## config.mk

```make
export PLATFORM = asap7
export DESIGN_NAME = ascon_perm_engine
export DESIGN_NICKNAME = d
export VERILOG_FILES = /design/src/rtl/ascon_perm_engine.sv
export SDC_FILE = /design/constraint.sdc
export NUM_CORES = 2
export LEC_CHECK = 0
export BUFFER_PORTS_ARGS = -buffer_cell BUFx4_ASAP7_75t_R
export CAP_MARGIN = 20
export CORE_MARGIN = 3
export CORE_UTILIZATION = 45
export CORNER = TC
export DETAILED_ROUTE_END_ITERATION = 6
export GPL_ROUTABILITY_DRIVEN = 0
export PLACE_DENSITY = 0.72
export SLEW_MARGIN = 40
export SYNTH_ARGS = -nofsm -noshare
export SYNTH_HDL_FRONTEND = slang
export SYNTH_SLANG_ARGS = --single-unit
```

## constraint.sdc

```tcl
# times in ps, capacitances in fF
create_clock -name clock_i -period 1320 [get_ports clock_i]
set_clock_uncertainty 5 [all_clocks]
set_input_delay 66 -clock clock_i [delete_from_list [all_inputs] [get_ports clock_i]]
set_output_delay 66 -clock clock_i [all_outputs]
set_load 1 [all_outputs]
```

## src/rtl/ascon_perm_engine.sv

```systemverilog
// rtl/ascon_perm_engine.sv - self-sequencing Ascon p12/p8 permutation with begin/end XOR
module ascon_perm_engine #(
  parameter int UNROLL   = 1,
  parameter int ROUNDS_A = 12,
  parameter int ROUNDS_B = 8
) (
  input  logic         clock_i,
  input  logic         reset_i,
  input  logic         start_i,
  input  logic         mode_i,
  input  logic [319:0] state_i,
  input  logic         xor_b_en_i,
  input  logic [127:0] data_xor_b_i,
  input  logic [1:0]   xor_e_mode_i,
  input  logic [127:0] data_xor_e_i,
  output logic [319:0] state_o,
  output logic         busy_o,
  output logic         done_o
);

  localparam logic [0:0] S_IDLE = 1'b0;
  localparam logic [0:0] S_RUN  = 1'b1;

  // Round indices run up to 11; reaching 12 means the last group was just applied.
  localparam logic [3:0] R_END   = 4'd12;
  localparam logic [3:0] R_BEG_A = 4'(12 - ROUNDS_A);
  localparam logic [3:0] R_BEG_B = 4'(12 - ROUNDS_B);
  localparam logic [3:0] R_STEP  = 4'(UNROLL);

  if (!(UNROLL == 1 || UNROLL == 2 || UNROLL == 4)) begin : g_bad_unroll
    $error("ascon_perm_engine: UNROLL must be 1, 2 or 4");
  end
  if ((ROUNDS_A % UNROLL) != 0 || (ROUNDS_B % UNROLL) != 0 ||
      ROUNDS_A < 1 || ROUNDS_A > 12 || ROUNDS_B < 1 || ROUNDS_B > 12) begin : g_bad_rounds
    $error("ascon_perm_engine: round counts must be 1..12 and divisible by UNROLL");
  end

  function automatic logic [63:0] ror64(input logic [63:0] x, input int n);
    return (x >> n) | (x << (64 - n));
  endfunction

  // One Ascon round: constant addition, bit-sliced S-box, linear diffusion.
  function automatic logic [319:0] ascon_round(input logic [319:0] s, input logic [3:0] r);
    logic [63:0] x0, x1, x2, x3, x4;
    logic [63:0] t0, t1, t2, t3, t4;
    logic [7:0]  rc;
    x0 = s[319:256];
    x1 = s[255:192];
    x2 = s[191:128];
    x3 = s[127:64];
    x4 = s[63:0];
    rc = {4'd15 - r, r};
    x2 = x2 ^ {56'd0, rc};
    x0 = x0 ^ x4;
    x4 = x4 ^ x3;
    x2 = x2 ^ x1;
    t0 = ~x0 & x1;
    t1 = ~x1 & x2;
    t2 = ~x2 & x3;
    t3 = ~x3 & x4;
    t4 = ~x4 & x0;
    x0 = x0 ^ t1;
    x1 = x1 ^ t2;
    x2 = x2 ^ t3;
    x3 = x3 ^ t4;
    x4 = x4 ^ t0;
    x1 = x1 ^ x0;
    x0 = x0 ^ x4;
    x3 = x3 ^ x2;
    x2 = ~x2;
    x0 = x0 ^ ror64(x0, 19) ^ ror64(x0, 28);
    x1 = x1 ^ ror64(x1, 61) ^ ror64(x1, 39);
    x2 = x2 ^ ror64(x2, 1)  ^ ror64(x2, 6);
    x3 = x3 ^ ror64(x3, 10) ^ ror64(x3, 17);
    x4 = x4 ^ ror64(x4, 7)  ^ ror64(x4, 41);
    return {x0, x1, x2, x3, x4};
  endfunction

  logic [0:0]   fsm;
  logic [3:0]   rnd_cnt;
  logic [319:0] st_q;
  logic [1:0]   xe_mode_q;
  logic [127:0] xe_data_q;
  logic         done_q;

  logic         launch;
  logic         last_grp;
  logic [3:0]   r_base;
  logic [3:0]   r_next;
  logic [319:0] s_in;
  logic [319:0] s_rnd;
  logic [319:0] s_end;
  logic [1:0]   e_mode;
  logic [127:0] e_data;

  // Next-state datapath: pick fresh input on launch, else the register, then UNROLL rounds and end-XOR.
  always_comb begin
    launch   = (fsm == S_IDLE) && start_i;
    r_base   = launch ? (mode_i ? R_BEG_B : R_BEG_A) : rnd_cnt;
    s_in     = launch ? (state_i ^ (xor_b_en_i ? {data_xor_b_i, 192'd0} : 320'd0)) : st_q;
    s_rnd    = s_in;
    for (int i = 0; i < UNROLL; i++) begin
      s_rnd = ascon_round(s_rnd, r_base + 4'(i));
    end
    r_next   = r_base + R_STEP;
    last_grp = (r_next == R_END);
    e_mode   = launch ? xor_e_mode_i : xe_mode_q;
    e_data   = launch ? data_xor_e_i : xe_data_q;
    s_end    = s_rnd;
    if (e_mode[0]) begin
      s_end[127:0] = s_end[127:0] ^ e_data;
    end
    if (e_mode[1]) begin
      s_end[0] = ~s_end[0];
    end
  end

  // Sequencer: advance one round group per clock, finish with end-XOR and a done pulse.
  always_ff @(posedge clock_i or posedge reset_i) begin
    if (reset_i) begin
      fsm       <= S_IDLE;
      rnd_cnt   <= 4'd0;
      st_q      <= 320'd0;
      xe_mode_q <= 2'b00;
      xe_data_q <= 128'd0;
      done_q    <= 1'b0;
    end else begin
      done_q <= 1'b0;
      if (launch || fsm == S_RUN) begin
        rnd_cnt <= r_next;
        if (last_grp) begin
          st_q   <= s_end;
          fsm    <= S_IDLE;
          done_q <= 1'b1;
        end else begin
          st_q <= s_rnd;
          fsm  <= S_RUN;
        end
      end
      if (launch) begin
        xe_mode_q <= xor_e_mode_i;
        xe_data_q <= data_xor_e_i;
      end
    end
  end

  assign state_o = st_q;
  assign busy_o  = (fsm == S_RUN);
  assign done_o  = done_q;

endmodule

```

==> flow_metrics.tcl <==
set metrics [dict create \
    routed_wl_um 34800 \
    slowest_delay_ps 78 \
    grt_pass1_vias 55300 \
    finalSetupTns_ps 0 \
    clk_pin_slew_ps 24 \
    critPathLaunch "busy_o" \
    syn2layout_area_growth_pct 19.6 \
    grt_pass1_wl_um 44600 \
    drive_gt1_share_pct 51.9 \
    rr_startpoint "busy_o" \
    drt_iter0_drc 1542 \
    synth_top_area_share_pct 22.4 \
    cts_made_buffers 30 \
    ant_nets 0 \
    insertion_delay_ps 118 \
    post_synth.cell_area_avg_um2 0.132 \
    start_util_pct 45.5 \
    worst_pin_slew_ps 223 \
    io_pins 905 \
    finalSetupViolCount 0 \
    path_cells "BUFx6f -> BUFx10 -> BUFx24 -> BUFx3 -> NAND3x1 -> AND2x2 -> AND3x1 -> AO21x1 -> XNOR2x2 -> XOR2x2 -> XNOR2x2 -> OA21x2" \
    outcome "completed" \
    yosys.area_share.simple_pct 21.9 \
    fmax_mhz 1460 \
    drv_slew 0 \
    synth_commonest_cells "1066 x XNOR2x2, 599 x AO21x1, 571 x AND2x2, 456 x DFFASRHQNx1, 374 x INVx1" \
    cpMaxStageDelayCell "BUFx3" \
    crit_required_ps 1416 \
    grtUsagem4_pct 12.7 \
    synth_comb_area_leader "XOR/XNOR gates" \
    wl_per_cell_um 4.52 \
    yosys_most_used_dff "DFFASRHQNx1" \
    grt-ovfl-total 0 \
    grtUsagem2_pct 33.2 \
    crit_family "buffers and inverters" \
    ys_seq_area_share_pct 22.4 \
    grt_use_m3_pct 31.1 \
    synth_largest_area_cell "DFFASRHQNx1" \
    synthTopCellsByArea "DFFASRHQNx1 22%, XNOR2x2 22%, AO21x1 6.8%" \
    hold_violations 0 \
    drv_cap 0 \
    r2r_setup_slack_ps 635 \
    crit_top_cell "XNOR2x2" \
    synth_warnings 1 \
    timing.final.crit_share_pct 51.9 \
    seqCellArea_um2 173 \
    grt_busiest_layer "M2" \
    cts_max_path_buffers 3 \
    worstPathArrival_ps 781 \
    cts.sinks 456 \
    vias 68100 \
    rows 152 \
    num_antenna_cells 0 \
    path_buf_inv 4 \
    hold_class "in2reg" \
    relSlewSlack_pct 30.2 \
    htree_levels 1 \
    drtPass1Iterations 6 \
    drc 0 \
    die-area_um2 2250 \
    dp.final_hpwl_um 29000 \
    crit_fanout 53 \
    syn_area_um2 772 \
    via_per_inst 8.85 \
    core_area_um2 1700 \
    fillers 8671 \
    min_from "data_xor_e_i[12]" \
    ys_types 38 \
    io_buffers 904 \
    whs_path_depth 3 \
    grt_max_degree 128 \
    async_reset_ff_share_pct 100 \
    synth-compound-area-share_pct 22.0 \
    grtUsageTotal_pct 17.4 \
    synth.most_common_cell "XNOR2x2" \
    synth-xor-area-share_pct 28.3 \
    cts_tree "done" \
    whs_endpoint "xe_data_q[12]" \
    start_kind "flip-flop" \
    reg2regPathDepth 12 \
    synth-seq-cells 456 \
    fp.dieH_um 47.4 \
    cts_root_buffer "BUFx8" \
    min_period_ps 685 \
    synth_fa_ha_area_share_pct 0 \
    die_w_um 47.4 \
    regToRegEndpoint "state_o[234]" \
    final_net_count 7876 \
    multi_input_area_um2 557 \
    path_class "reg2reg" \
    rsz0062_at_grt "false" \
    crit_path_end_kind "flip-flop" \
    synth_cells 5864 \
]
flip-flops by register name, indices dropped and copies added, names as in the netlist:
signal and flops:
xe_data_q 128, xe_mode_q 2, state_o 320, done_o 1, busy_o 1, rnd_cnt 4
cell type report:
class                   instances  share of cell area, %
clock buffers                  37                   1.12
tie cells                     456                   2.16
inverters                     374                   1.79
clock inverters                19                  0.240
well taps                     381                   1.20
repair buffers               1256                   14.4
multi-input cells            4719                   60.3
flip-flops and latches        456                   18.7
how the worst max path moves through the flow:
| stage | depth (start not counted) | endpoint | slack, ps |
|---|---|---|---|
| 6_report | 12 | state_o[234] | 635 |
| 3_3_place_gp | 10 | state_o[294] | 642 |
| 2_1_floorplan | 1 | busy_o | 620 |
| 3_5_place_dp | 11 | state_o[108] | 643 |
| 5_1_grt | 12 | state_o[234] | 632 |
| 4_1_cts | 11 | state_o[234] | 662 |
per-layer routing:
layer  up-vias  wire length [um]
M7           -                82
M6          14                43
M5          46              3180
M4        1206              7250
M3        7560             14600
M2       37100              9670
M1       22100                 -
through the flow:
stage          instance area, um2  setup WS [ps]  hold slack, ps  cells  utilization, %
4_1_cts                       911            662           0.334   7664            53.7
5_1_grt                       923            632            1.98   7698            54.4
3_3_place_gp                  875            642            66.3   7331            51.5
2_1_floorplan                 792            620            64.8   6319               -
3_5_place_dp                  879            643            68.4   7341            51.8
6_report                      923            635            7.56   7698            54.4
worst register-to-register path, stage delays in order (launching register included):
cell and delay, ps:
DFFASRHQNx1 75, BUFx6f 36, BUFx10 58, BUFx24 56, BUFx3 120, NAND3x1 65
AND2x2 49, AND3x1 34, AO21x1 21, XNOR2x2 52, XOR2x2 45, XNOR2x2 34
OA21x2 24
logic make-up after synthesis:
kind of cell,Yosys count
DFF,456
other,1
and+or+nand+nor,1798
xor gates and xnor gates,1363
buffers and inverters,688
AOI/OAI and AO/OA,1558
placed cells by master, fill, tap and decap left out, drive strengths merged, types with 3 or more instances in the layout:
master     count
AO211          3
XNOR2       1068
AOI211        67
NAND2        166
OA21         348
NOR3          71
XOR2         295
AO21         599
INV          391
AOI221        24
AND4          13
AO31           7
AOI22          6
OR4           10
AO22          58
OAI21         76
NAND3         78
BUF         1293
AND2         573
OR3          230
OR2            9
OA211        177
AND3         315
AOI21        117
AO221         71
TIEHI        456
NOR2         333
DFFASRHQN    456
OA222          3
repair_timing:
| item | 4_1_cts | 5_1_grt |
|---|---|---|
| hold buffers | 267 | 0 |
| gates resized for setup | 0 | 0 |
| setup buffers | 0 | 0 |
| endpoints found under the hold margin | 202 | 0 |
Power is not shown: default switching activity piles up to over one toggle a cycle in this logic, so the estimate is an artifact.
